===== src/rtl/kbd_pkg.sv =====
// kbd_pkg: scancode constants, decoder FSM states, flag positions and Set-2 to ASCII lookup.
package kbd_pkg;
    localparam logic [7:0] SC_EXT    = 8'hE0;
    localparam logic [7:0] SC_BRK    = 8'hF0;
    localparam logic [7:0] SC_LSHIFT = 8'h12;
    localparam logic [7:0] SC_RSHIFT = 8'h59;
    localparam logic [7:0] SC_CTRL   = 8'h14;
    localparam logic [7:0] SC_CAPS   = 8'h58;
    localparam logic [7:0] SC_BAT    = 8'hAA;
    localparam logic [7:0] SC_NUL    = 8'h00;
    localparam logic [7:0] SC_ERR    = 8'hFF;
    localparam int F_BRK   = 7;
    localparam int F_EXT   = 6;
    localparam int F_SHIFT = 5;
    localparam int F_CTRL  = 4;
    localparam int F_CAPS  = 3;
    typedef enum logic [1:0] {IDLE, POP, DECODE} state_t;
    typedef logic [23:0] event_t;
    function automatic logic [7:0] ascii_of(input logic [7:0] code, input logic upper);
        logic [7:0] c;
        case (code)
            8'h1C: c = 8'h61; 8'h32: c = 8'h62; 8'h21: c = 8'h63; 8'h23: c = 8'h64;
            8'h24: c = 8'h65; 8'h2B: c = 8'h66; 8'h34: c = 8'h67; 8'h33: c = 8'h68;
            8'h43: c = 8'h69; 8'h3B: c = 8'h6A; 8'h42: c = 8'h6B; 8'h4B: c = 8'h6C;
            8'h3A: c = 8'h6D; 8'h31: c = 8'h6E; 8'h44: c = 8'h6F; 8'h4D: c = 8'h70;
            8'h15: c = 8'h71; 8'h2D: c = 8'h72; 8'h1B: c = 8'h73; 8'h2C: c = 8'h74;
            8'h3C: c = 8'h75; 8'h2A: c = 8'h76; 8'h1D: c = 8'h77; 8'h22: c = 8'h78;
            8'h35: c = 8'h79; 8'h1A: c = 8'h7A;
            8'h45: c = 8'h30; 8'h16: c = 8'h31; 8'h1E: c = 8'h32; 8'h26: c = 8'h33;
            8'h25: c = 8'h34; 8'h2E: c = 8'h35; 8'h36: c = 8'h36; 8'h3D: c = 8'h37;
            8'h3E: c = 8'h38; 8'h46: c = 8'h39;
            8'h29: c = 8'h20; 8'h5A: c = 8'h0D; 8'h66: c = 8'h08; 8'h76: c = 8'h1B;
            default: c = 8'h00;
        endcase
        return (upper && c >= 8'h61 && c <= 8'h7A) ? c - 8'h20 : c;
    endfunction
endpackage


===== src/rtl/kbd_event_fifo.sv =====
// kbd_event_fifo: synchronous FIFO with async reset; push and pop may coincide even when full.
module kbd_event_fifo #(
    parameter int WIDTH = 24,
    parameter int DEPTH = 4,
    parameter int PTR_W = 2
) (
    input  logic             clk,
    input  logic             rst,
    input  logic             push,
    input  logic             pop,
    input  logic [WIDTH-1:0] din,
    output logic             full,
    output logic             empty,
    output logic [WIDTH-1:0] head
);
    logic [WIDTH-1:0] mem [DEPTH];
    logic [PTR_W-1:0] wr_ptr, rd_ptr;
    logic [PTR_W:0]   count;
    logic             do_push, do_pop;
    assign full    = count == (PTR_W+1)'(DEPTH);
    assign empty   = count == '0;
    assign do_pop  = pop && !empty;
    assign do_push = push && (!full || pop);
    assign head    = mem[rd_ptr];
    always_ff @(posedge clk or posedge rst) begin
        if (rst) begin
            wr_ptr <= '0;
            rd_ptr <= '0;
            count  <= '0;
        end else begin
            if (do_push) wr_ptr <= wr_ptr + 1'b1;
            if (do_pop) rd_ptr <= rd_ptr + 1'b1;
            count <= count + (PTR_W+1)'(do_push) - (PTR_W+1)'(do_pop);
        end
    end
    always_ff @(posedge clk) begin
        if (do_push) mem[wr_ptr] <= din;
    end
endmodule


===== src/rtl/ps2_key_decoder.sv =====
// ps2_key_decoder: folds Set-2 E0/F0 prefixes into key events with modifiers and ASCII, queued for a bus reader.
// KBD_REPEAT_FILTER_EN drops typematic repeats of the most recent make.
module ps2_key_decoder
    import kbd_pkg::*;
#(
    parameter int FIFO_DEPTH = 4,
    parameter int PTR_W      = 2
) (
    input  logic        clk_read,
    input  logic        reset,
    input  logic [7:0]  scan_data,
    input  logic        scan_ready,
    output logic        scan_rdn,
    input  logic        STB,
    input  logic        WE,
    output logic        ACK,
    output logic [31:0] key_data,
    output logic        INT
);
    state_t     state, state_d;
    logic [7:0] byte_q, flags, ascii;
    logic       ext_f, brk_f, lshift, rshift, ctrl, caps_lock, caps_held, stb_d;
    logic       lshift_d, rshift_d, ctrl_d, caps_lock_d, caps_held_d, caps_hit, shift_d;
    logic       take, dec, is_ext, is_brk, junk, key, push, pop, full, empty;
    event_t     head;
`ifdef KBD_REPEAT_FILTER_EN
    logic [8:0] last_make, last_make_d;
`endif
    always_comb begin
        take        = state == IDLE && scan_ready && !full;
        state_d     = state == IDLE ? (take ? POP : IDLE) : state == POP ? DECODE : IDLE;
        dec         = state == DECODE;
        is_ext      = byte_q == SC_EXT;
        is_brk      = byte_q == SC_BRK;
        junk        = byte_q == SC_BAT || byte_q == SC_NUL || byte_q == SC_ERR;
        key         = dec && !is_ext && !is_brk && !junk;
        lshift_d    = key && !ext_f && byte_q == SC_LSHIFT ? !brk_f : lshift;
        rshift_d    = key && !ext_f && byte_q == SC_RSHIFT ? !brk_f : rshift;
        ctrl_d      = key && byte_q == SC_CTRL ? !brk_f : ctrl;
        caps_hit    = key && !ext_f && byte_q == SC_CAPS;
        caps_held_d = caps_hit ? !brk_f : caps_held;
        caps_lock_d = caps_hit && !brk_f && !caps_held ? !caps_lock : caps_lock;
        shift_d     = lshift_d | rshift_d;
        flags          = '0;
        flags[F_BRK]   = brk_f;
        flags[F_EXT]   = ext_f;
        flags[F_SHIFT] = shift_d;
        flags[F_CTRL]  = ctrl_d;
        flags[F_CAPS]  = caps_lock_d;
        ascii = ext_f ? 8'h00 : ascii_of(byte_q, shift_d ^ caps_lock_d);
`ifdef KBD_REPEAT_FILTER_EN
        push        = key && (brk_f || {ext_f, byte_q} != last_make);
        last_make_d = !key ? last_make : !brk_f ? {ext_f, byte_q} :
                      {ext_f, byte_q} == last_make ? 9'd0 : last_make;
`else
        push = key;
`endif
    end
    assign pop      = STB && !WE && !stb_d;
    assign ACK      = STB;
    assign INT      = !empty;
    assign key_data = empty ? 32'd0 : {8'd0, head};
    always_ff @(posedge clk_read or posedge reset) begin
        if (reset) begin
            state     <= IDLE;
            byte_q    <= '0;
            scan_rdn  <= 1'b1;
            ext_f     <= 1'b0;
            brk_f     <= 1'b0;
            lshift    <= 1'b0;
            rshift    <= 1'b0;
            ctrl      <= 1'b0;
            caps_lock <= 1'b0;
            caps_held <= 1'b0;
            stb_d     <= 1'b0;
`ifdef KBD_REPEAT_FILTER_EN
            last_make <= '0;
`endif
        end else begin
            state     <= state_d;
            scan_rdn  <= !take;
            stb_d     <= STB;
            lshift    <= lshift_d;
            rshift    <= rshift_d;
            ctrl      <= ctrl_d;
            caps_lock <= caps_lock_d;
            caps_held <= caps_held_d;
            if (take) byte_q <= scan_data;
            // prefixes accumulate until a real key consumes them; junk bytes leave them alone
            if (dec && is_ext) ext_f <= 1'b1;
            else if (key) ext_f <= 1'b0;
            if (dec && is_brk) brk_f <= 1'b1;
            else if (key) brk_f <= 1'b0;
`ifdef KBD_REPEAT_FILTER_EN
            last_make <= last_make_d;
`endif
        end
    end
    kbd_event_fifo #(.WIDTH(24), .DEPTH(FIFO_DEPTH), .PTR_W(PTR_W)) u_fifo (
        .clk   (clk_read),
        .rst   (reset),
        .push  (push),
        .pop   (pop),
        .din   ({byte_q, flags, ascii}),
        .full  (full),
        .empty (empty),
        .head  (head)
    );
endmodule


===== config.mk =====
export PLATFORM = asap7
export DESIGN_NAME = ps2_key_decoder
export DESIGN_NICKNAME = d
export VERILOG_FILES = /design/src/rtl/kbd_pkg.sv /design/src/rtl/kbd_event_fifo.sv /design/src/rtl/ps2_key_decoder.sv
export SDC_FILE = /design/constraint.sdc
export NUM_CORES = 1
export LEC_CHECK = 0
export BUFFER_PORTS_ARGS = -buffer_cell BUFx2_ASAP7_75t_R
export CORE_MARGIN = 3
export CORE_UTILIZATION = 56
export CORNER = BC
export CTS_BUF_LIST = BUFx4_ASAP7_75t_R
export DETAILED_ROUTE_END_ITERATION = 6
export MAX_ROUTING_LAYER = M5
export PLACE_DENSITY = 0.77
export SYNTH_ARGS = -nofsm -noshare
export SYNTH_HDL_FRONTEND = slang
export SYNTH_SLANG_ARGS = --single-unit

===== constraint.sdc =====
# times in ps, capacitances in fF
create_clock -name clk_read -period 250 [get_ports clk_read]
set_clock_uncertainty 20 [all_clocks]
set_input_delay 37.5 -clock clk_read [delete_from_list [all_inputs] [get_ports clk_read]]
set_output_delay 37.5 -clock clk_read [all_outputs]
set_load 10 [all_outputs]

==> results of run 1 <==
power groups by stage:
stage / logic, W / registers [W] / clock network [W]
after floorplan: 0.00239 / 0.00134 / 0
after global placement: 0.00296 / 0.00134 / 0
after detailed placement: 0.00299 / 0.00135 / 0
after CTS: 0.00334 / 0.00132 / 0.000346
after global routing: 0.00360 / 0.00135 / 0.000363
final: 0.00348 / 0.00133 / 0.000347
kinds of logic (layout without fill, tap and decap cells):
group	after synthesis	count (layout)	synth area share [%]
flops	106	106	38.04
fa+ha+maj	1	1	0.2340
xor+xnor	11	11	2.056
other cells	2	38	0.1003
simple gates	226	227	23.47
compound gates	212	212	26.54
buf+inv	129	282	9.560
registers in the layout, indices dropped and copies added (netlist names), 2 cells and up:
signal         count
u_fifo.mem        80
u_fifo.wr_ptr      2
byte_q             8
u_fifo.rd_ptr      2
u_fifo.count       3
state              2
how the worst max path moves through the flow:
stage	slack, ps	cells past startpoint	start	endpoint
after global placement	-19	10	byte_q[1]	u_fifo.count[2]
after CTS	-21	6	u_fifo.rd_ptr[0]	key_data[4]
final	-20	8	byte_q[0]	u_fifo.mem[3][18]
after floorplan	-19	9	byte_q[3]	u_fifo.mem[2][19]
after global routing	-27	6	u_fifo.rd_ptr[0]	key_data[6]
after detailed placement	-24	10	byte_q[1]	u_fifo.count[2]
final cells by class:
type                       instances  share of cell area [%]
multi-input combinational        451                   43.54
sequential                       106                   29.93
timing repair buffer             198                   18.39
inverter                          67                   2.775
tap                               90                   2.367
tie                               38                   1.499
clock buffer                      12                   1.105
clock inverter                     4                  0.3419
timing repair inverter             1                 0.05260
per-stage QoR:
stage,utilization [%],instance area [um2],total power [W],hold slack [ps]
after floorplan,-,89.17,0.003732,7.528
after global placement,65.35,98.62,0.004299,16.46
after detailed placement,65.35,98.62,0.004338,16.96
after CTS,71.08,107.3,0.005005,0.01149
after global routing,73.47,110.9,0.005309,0.1898
final,73.47,110.9,0.005162,1.671
routing by layer:
| metal | routed length [um] | track usage (%) |
|---|---|---|
| M5 | 37 | 1.551 |
| M6 | 0 | - |
| M7 | 0 | - |
| M4 | 261 | 2.175 |
| M2 | 704 | 15.48 |
| M3 | 1043 | 14.76 |
repair_timing:
item                                    4_1_cts  5_1_grt
endpoints found under the setup margin       97      106
pin swaps                                    32       23
setup buffers                                18        8
gates cloned                                 12        2
hold buffers                                 15        6
endpoints found under the hold margin        21        6
resized for setup                           115       45
layout by cell type (no fill, tap or decap), types with 9 or more instances in the layout:
cell         instances
BUFx3              100
OR2x2               13
TIEHIx1             26
INVx1               61
BUFx2               36
NOR2x1              25
AO21x1              39
OA211x2             47
AND2x4               9
AND2x2              28
DFFASRHQNx1         26
NAND2x1             71
OR3x1               10
BUFx4               12
NAND2x2             23
AOI21x1             11
TIELOx1             12
BUFx6f              51
DFFHQNx1            80
AND3x1              11
OA21x2              83
BUFx4f               9
worst reg2reg max path: stages, from the launching register on:
cell and delay (ps):
DFFASRHQNx1 55, AND4x1 20, AO21x1 19, AO221x2 28, BUFx6f 15, OR5x2 51, BUFx6f 25, NAND2x1 15
OA21x2 16
==> impl_metrics.toml, run 1 <==
[yosys]
synth_async_sr_flop_share_pct = 24.53
synth_top_cell_area_share_pct = 26.74
synth_cell_types = 44
synth_largest_area_cell = "DFFHQNx1"
synth_common_cells = "NAND2x1 (94), OA21x2 (83), DFFHQNx1 (80)"
syn_area_per_cell_um2 = 0.1270
synth_area_um2 = 87.23
synth_most_common_cell = "NAND2x1"
synth_seq_cells = 106
synthCells = 687
yosysWarnings = 1
synth_area_leaders = "DFFHQNx1 (27%), DFFASRHQNx1 (11%), OA21x2 (9.7%)"
synth-main-ff-cell = "DFFHQNx1"
ys_seq_area_share_pct = 38.04

[timing]
setup_viol = 101
worst_slew_margin_rel_pct = 77.30
setup_ws_ps = -20.19
fin_crit_sh_pct = 108.1
final_hold_viol_count = 0
tns_ps = -1189
fmax_ghz = 3.701
slew_viol_final = 0
min_period_ps = 270.2
rsz0062_at_grt = "yes"
worst_slew_pin_slew_ps = 72.65

[placed_design]
gp_routability_congestion = 0.6698
place_ws_ps = -24.15
hpwl_mm = 1.426
placed_cells = 890
io_buffer_count = 35

[routing]
drt_wl_total_mm = 2.047
via_per_inst = 7.103
via_count = 6869
first_pass_iters = 4
drt_iter0_markers = 216
drcViolationCount = 0
wl_per_cell_um = 2.117
ant_nets = 0

[setup_path]
cpPeakStageDelay_ps = 55
cp.arrival_ps = 293
r2r_start = "byte_q[0]"
r2r_end = "u_fifo.mem[3][18]"
critPathSlowestCell = "DFFASRHQNx1"
crit_chain = "AND4x1, AO21x1, AO221x2, BUFx6f, OR5x2, BUFx6f, NAND2x1, OA21x2"
startpoint_type = "flop"
crit_buf_inv = 2
required_ps = 273
crit_family = "simple AND/OR/NAND/NOR gates"
reg2reg_slack_ps = -20
reg2reg_depth = 8
crit_path_frequent_cell = "BUFx6f"
endpoint_kind = "flop"
critPathMaxFanout = 6
worst-setup-path-type = "reg -> reg"

[power_and_ir_drop]
combPwrFrac_pct = 67.4
intPower_w = 0.002996
switching_power_w = 0.002166
vdd_drop_max_mv = 10.76
leakage_nw = 76.22
sw_frac_of_total_pct = 41.96
powerDensity_nw_per_um2 = 46560
seqPwrFrac_pct = 25.8
power_frac_clock_pct = 6.7

[grt]
grt_pass1_wl_mm = 3.166
grt_pass1_vias = 6229
grt_usage_pct = 9.176
grt_max_degree = 23
grt_overflow_total = 0

[cells_and_area]
multi_input_area_um2 = 48.27
final_cells = 967
n_antenna_cell = 0
n_fill_cell = 669
fin_nets = 886
area_growth_pct = 27.09
seq_area_um2 = 33.18
drive_gt1_share_pct = 51.88

[floorplan]
ios = 48
fp.dieH_um = 18.48
start_util_pct = 57.81
die_w_um = 18.48
row_count = 45
core_area_um2 = 150.9
dieArea_um2 = 341.5

[status]
status = "finished with violations"
violations = "negative setup slack"

[run]
cap_violations = 0

[min_path]
hp-class = "in -> async"

[clocking]
cts.reportedPaths.clkPinSlew_ps = 24
cts.sinks = 106
clk_latency_ps = 52
tritoncts = "built"
numCtsBuffers = 9
root_buffer = "BUFx4"
clock_path_buffers = 2
htreeDepth = 3
Note: power is estimated with default switching activity, not from simulation.
==> run 2, diff against run 1 <==
Settings changed: HOLD_SLACK_MARGIN set to 3.0.
==> run 2 against run 1 <==
  * The flow still finishes with violations (negative setup slack)
  * Utilization up 0.21 points
  * Non-clock buffer count grew 3
  * Largest power group unchanged
  * Combinational power hardly changed
  * Fmax shrank 0.25%
  * Sequential cell count stayed put
  * Setup slack lost 0.67 ps
==> impl_metrics.toml, run 2 (synthesized netlist as in run 1, its figures left out) <==
[status]
status = "finished with violations"
violations = "negative setup slack"

[routing]
drt_wl_total_mm = 2.065
via_per_inst = 7.132
wl_per_cell_um = 2.129
via_count = 6918
drcViolationCount = 0
drt_iter0_markers = 263
ant_nets = 0
first_pass_iters = 4

[timing]
final_hold_viol_count = 0
worst_slew_margin_rel_pct = 81.10
setup_viol = 102
rsz0062_at_grt = "yes"
fmax_ghz = 3.692
min_period_ps = 270.9
worst_slew_pin_slew_ps = 60.47
slew_viol_final = 0
setup_ws_ps = -20.85
fin_crit_sh_pct = 108.3

[floorplan]
fp.dieH_um = 18.48
core_area_um2 = 150.9
dieArea_um2 = 341.5
row_count = 45
ios = 48
die_w_um = 18.48
start_util_pct = 57.81

[placed_design]
gp_routability_congestion = 0.6698
io_buffer_count = 35
place_ws_ps = -24.15
hpwl_mm = 1.426
placed_cell_area_um2 = 98.62

[setup_path]
critPathMaxFanout = 6
crit_buf_inv = 3
cp.arrival_ps = 294
critPathSlowestCell = "OR5x2"
crit_path_frequent_cell = "BUFx6f"
required_ps = 273
startpoint_type = "flop"
crit_chain = "BUFx3, NOR2x2, AO21x1, AO221x2, BUFx6f, OR5x2, BUFx6f, NAND2x1, OA21x2"
endpoint_kind = "flop"
crit_family = "simple AND/OR/NAND/NOR gates"
worst-setup-path-type = "reg -> reg"
cpPeakStageDelay_ps = 51

[min_path]
hp-class = "in -> reg"

[clocking]
cts.reportedPaths.clkPinSlew_ps = 23
htreeDepth = 3
numCtsBuffers = 9
clock_path_buffers = 2
root_buffer = "BUFx4"
clk_latency_ps = 52
tritoncts = "built"
cts.sinks = 106

[power_and_ir_drop]
powerDensity_nw_per_um2 = 46500
leakage_nw = 76.56
vdd_drop_max_mv = 10.29

[grt]
grt_overflow_total = 0
grt_pass1_vias = 6301
grt_pass1_wl_mm = 3.198
grt_max_degree = 23
grt_usage_pct = 9.264

[cells_and_area]
largestRegisters = "u_fifo.mem x80, byte_q x8, u_fifo.count x3"
regMostFlops = "u_fifo.mem"
drive_gt1_share_pct = 52.05
final_area_um2 = 111.2
layout_common_cells = "BUFx3 (99), OA21x2 (83), DFFHQNx1 (80), NAND2x1 (71), INVx1 (61)"
fin_nets = 889
largest_reg_flops = 80
n_antenna_cell = 0
final_common_cell = "BUFx3"
area_growth_pct = 27.46

[run]
cap_violations = 0
==> run 2: cell count changes in the layout (fill, tap and decap cells not counted) <==
cell,previous run,this run
BUFx3,100,99
BUFx6f,51,50
BUFx2,36,40
BUFx12f,2,3
==> run 2: per-stage QoR <==
stage	utilization [%]	TNS (ps)	total power, W	hold WS, ps	std cells
6_report	73.68	-1226	0.005171	6.243	970
3_3_place_gp	65.35	-647.2	0.004299	16.46	890
2_1_floorplan	-	-705.4	0.003732	7.528	723
4_1_cts	71.57	-959.1	0.005008	5.128	961
5_1_grt	73.68	-1789	0.005313	4.767	970
3_5_place_dp	65.35	-800.7	0.004338	16.96	890
==> run 2: worst paths after layout <==
kind                                   startpoint                 to  slack (ps)  cells past startpoint
worst max-delay path                    byte_q[1]  u_fifo.mem[3][18]         -21                      9
worst min-delay path                   scan_ready           scan_rdn           6                      4
worst max register to register          byte_q[1]  u_fifo.mem[3][18]         -21                      9
worst min register to register  u_fifo.mem[0][10]  u_fifo.mem[0][10]          17                      1
max in group asynchronous                   reset   u_fifo.wr_ptr[1]         146                      6
min in group asynchronous                   reset          byte_q[4]          13                      5
==> run 2: what timing repair did <==
item | CTS | global route
resized for setup | 115 | 46
setup buffers | 18 | 7
pin swaps | 32 | 25
endpoints found under the setup margin | 97 | 106
hold buffers | 25 | 0
hold endpoints to repair | 21 | 0
gates cloned | 12 | 2
==> run 2: worst register-to-register path, stage delays in order, from the launching register on <==
cell         delay (ps)
DFFASRHQNx1          49
BUFx3                19
NOR2x2                9
AO21x1               19
AO221x2              28
BUFx6f               15
OR5x2                51
BUFx6f               25
NAND2x1              15
OA21x2               16
==> run 2: final cells by class <==
| class | count | area (um2) |
|---|---|---|
| timing repair inverter | 1 | 0.05832 |
| tie | 38 | 1.662 |
| multi-input combinational | 451 | 48.27 |
| tap | 90 | 2.624 |
| sequential | 106 | 33.18 |
| clock buffer | 12 | 1.225 |
| timing repair buffer | 201 | 20.70 |
| fill | 674 | 39.72 |
| inverter | 67 | 3.076 |
| clock inverter | 4 | 0.3791 |
==> run 2: power by group <==
| group | internal (W) | total [W] | leakage [nW] | switching (W) |
|---|---|---|---|---|
| clock network | 0.000127 | 0.000348 | 1.21 | 0.000221 |
| logic | 0.00175 | 0.00349 | 60.4 | 0.00174 |
| registers | 0.00113 | 0.00133 | 15.0 | 0.000209 |
==> run 2: metal layers <==
| metal | up-vias | share of wire [%] | global-route usage, % | wire, um |
|---|---|---|---|---|
| M1 | 2644 | - | - | - |
| M3 | 472 | 51 | 14.98 | 1057 |
| M4 | 44 | 13 | 2.164 | 262 |
| M7 | - | 0 | - | 0 |
| M2 | 3758 | 34 | 15.58 | 708 |
| M6 | 0 | 0 | - | 0 |
| M5 | 0 | 1.8 | 1.551 | 37 |
==> run 3, diff against run 2 <==
Settings changed: ABC_AREA set to 1.
==> run 3 against run 2 <==
  * The run still ends with negative setup slack unresolved
  * Global-route usage fell by 0.25 points
  * Design area rose by 2.7%
  * Non-clock buffer count fell by 6
  * Register-to-register slack barely moved
  * Sequential share of layout area fell by 0.77 points
  * Fmax barely moved
  * Sequential cell count did not move
  * Cell count fell by 1.3%
  * Setup slack got worse by 0.23 ps
  * Die area fell by 0.16%
  * Synthesized area fell by 0.25%
  * Critical endpoint is now u_fifo.mem[2][5]
==> impl_metrics.toml, run 3 <==
[clocking]
cts.sinks = 106
numCtsBuffers = 9
clock_path_buffers = 2
clk_latency_ps = 52
cts.reportedPaths.clkPinSlew_ps = 25
root_buffer = "BUFx4"
htreeDepth = 3
tritoncts = "built"

[yosys]
yosysWarnings = 1
synthCells = 674
synth_area_leaders = "DFFHQNx1 (27%), AO21x1 (13%), DFFASRHQNx1 (11%)"
synth_top_cell_area_share_pct = 26.81
synth_most_common_cell = "AO21x1"
synth_cell_types = 42
syn_area_per_cell_um2 = 0.1291
synth_area_um2 = 87.01
synth_common_cells = "AO21x1 (127), NOR2x1 (83), DFFHQNx1 (80)"
synth_seq_cells = 106
synth_async_sr_flop_share_pct = 24.53
ys_seq_area_share_pct = 38.14
synth_largest_area_cell = "DFFHQNx1"
synth-main-ff-cell = "DFFHQNx1"

[min_path]
hold_start = "scan_ready"
hp-class = "in -> reg"

[setup_path]
cp.arrival_ps = 294
critPathMaxFanout = 5
startpoint_type = "flop"
endpoint_kind = "flop"
required_ps = 273
worst-setup-path-type = "reg -> reg"
r2r_start = "byte_q[3]"
crit_path_start = "byte_q[3]"

[cells_and_area]
final_cells = 957
n_antenna_cell = 0
area_growth_pct = 31.18
n_fill_cell = 647
largest_reg_flops = 80
layout_common_cells = "AO21x1 (126), BUFx3 (81), DFFHQNx1 (80), BUFx6f (52), NOR2x1 (47)"
largestRegisters = "u_fifo.mem x80, byte_q x8, u_fifo.count x3"
final_common_cell = "AO21x1"
drive_gt1_share_pct = 44.64
fin_nets = 876
regMostFlops = "u_fifo.mem"

[routing]
via_count = 6737
drt_wl_total_mm = 2.153
first_pass_iters = 4
ant_nets = 0
drt_iter0_markers = 219
drcViolationCount = 0
via_per_inst = 7.040
wl_per_cell_um = 2.250

[timing]
final_hold_viol_count = 0
tns_ps = -1474
setup_viol = 103
fin_crit_sh_pct = 108.4
worst_slew_margin_rel_pct = 78.96
worst_slew_pin_slew_ps = 67.31
fmax_ghz = 3.689
min_period_ps = 271.1
setup_ws_ps = -21.08
rsz0062_at_grt = "yes"
slew_viol_final = 0

[placed_design]
placed_cells = 870
gp_routability_congestion = 0.6778
hpwl_mm = 1.359
io_buffer_count = 35

[power_and_ir_drop]
leakage_nw = 76.34
vdd_drop_max_mv = 10.73
total_power_w = 0.005579
powerDensity_nw_per_um2 = 48880

[floorplan]
core_area_um2 = 150.9
start_util_pct = 57.66
fp.dieH_um = 18.47
ios = 48
die_w_um = 18.47
dieArea_um2 = 341.0
row_count = 45

[status]
status = "finished with violations"
violations = "negative setup slack"

[grt]
m4_usage_pct = 2.312
busiest_layer = "M2"
grt_overflow_total = 0
grt_max_degree = 21
grt_use_m2_pct = 15.28
grt_usage_pct = 9.016
grt_pass1_vias = 6095
use_m3_pct = 14.61
grt_pass1_wl_mm = 3.105

[run]
cap_violations = 0
## run 3: repair_timing
item / 4_1_cts / 5_1_grt
cloned: 5 / 9
endpoints found under the setup margin: 100 / 104
hold buffers: 25 / 0
setup buffers: 19 / 15
gates resized for setup: 136 / 87
pin swaps: 50 / 21
endpoints found under the hold margin: 20 / 0
## run 3: routing by layer
metal	part of all wire (%)	wire [um]
M4	12	266
M6	0	0
M5	1.8	38
M7	0	0
M2	33	706
M3	53	1140
## run 3: final timing paths
path	to	slack, ps	cells past startpoint
worst max register to register	u_fifo.mem[2][5]	-21	13
min in group asynchronous	scan_rdn	8	6
worst min-delay path	state[0]	6	3
worst max-delay path	u_fifo.mem[2][5]	-21	13
max in group asynchronous	byte_q[2]	161	7
worst min register to register	state[1]	23	1
## run 3: report_power, final
group	internal [W]	switching (W)
clock network	0.000107	0.000243
logic	0.00185	0.00195
registers	0.00116	0.000266
total	0.00312	0.00246
## run 3: logic make-up (layout without fill, tap and decap cells)
kind of cell	Yosys count	in the layout	synth area share (%)
compound gates	248	248	28.33
xor+xnor	8	8	1.491
fa+ha+maj	1	1	0.2346
buf+inv	111	268	10.02
flops	106	106	38.14
other cells	2	38	0.1005
simple gates	198	198	21.68
## run 3: area by class of cell
cell class	count	area [um2]	share of cell area (%)
repair buffers	195	22.32	19.56
well taps	90	2.624	2.299
tie cells	38	1.662	1.456
inverters	57	3.281	2.874
clock buffers	9	0.9185	0.8047
clock inverters	7	1.021	0.8941
multi-input cells	455	49.13	43.05
flip-flops and latches	106	33.18	29.07
## run 3: worst max-delay path: stages (launching register included)
cell and delay [ps]:
DFFASRHQNx1 54, BUFx3 20, NAND2x2 10, NOR2x2 12
INVx3 8, AOI21x1 10, BUFx6f 15, INVx5 6
AND3x4 23, AND3x4 26, BUFx6f 18, INVx6 8
AND2x2 17, AOI21x1 9
## run 3: through the flow
stage	util, %	instance area [um2]	setup WS [ps]	hold slack, ps
2_1_floorplan	-	88.82	-13.38	7.528
3_3_place_gp	64.23	96.93	-9.421	20.90
3_5_place_dp	64.23	96.93	-15.47	20.87
4_1_cts	71.03	107.2	-16.49	3.371
5_1_grt	75.64	114.1	-30.61	3.945
6_report	75.64	114.1	-21.08	5.927
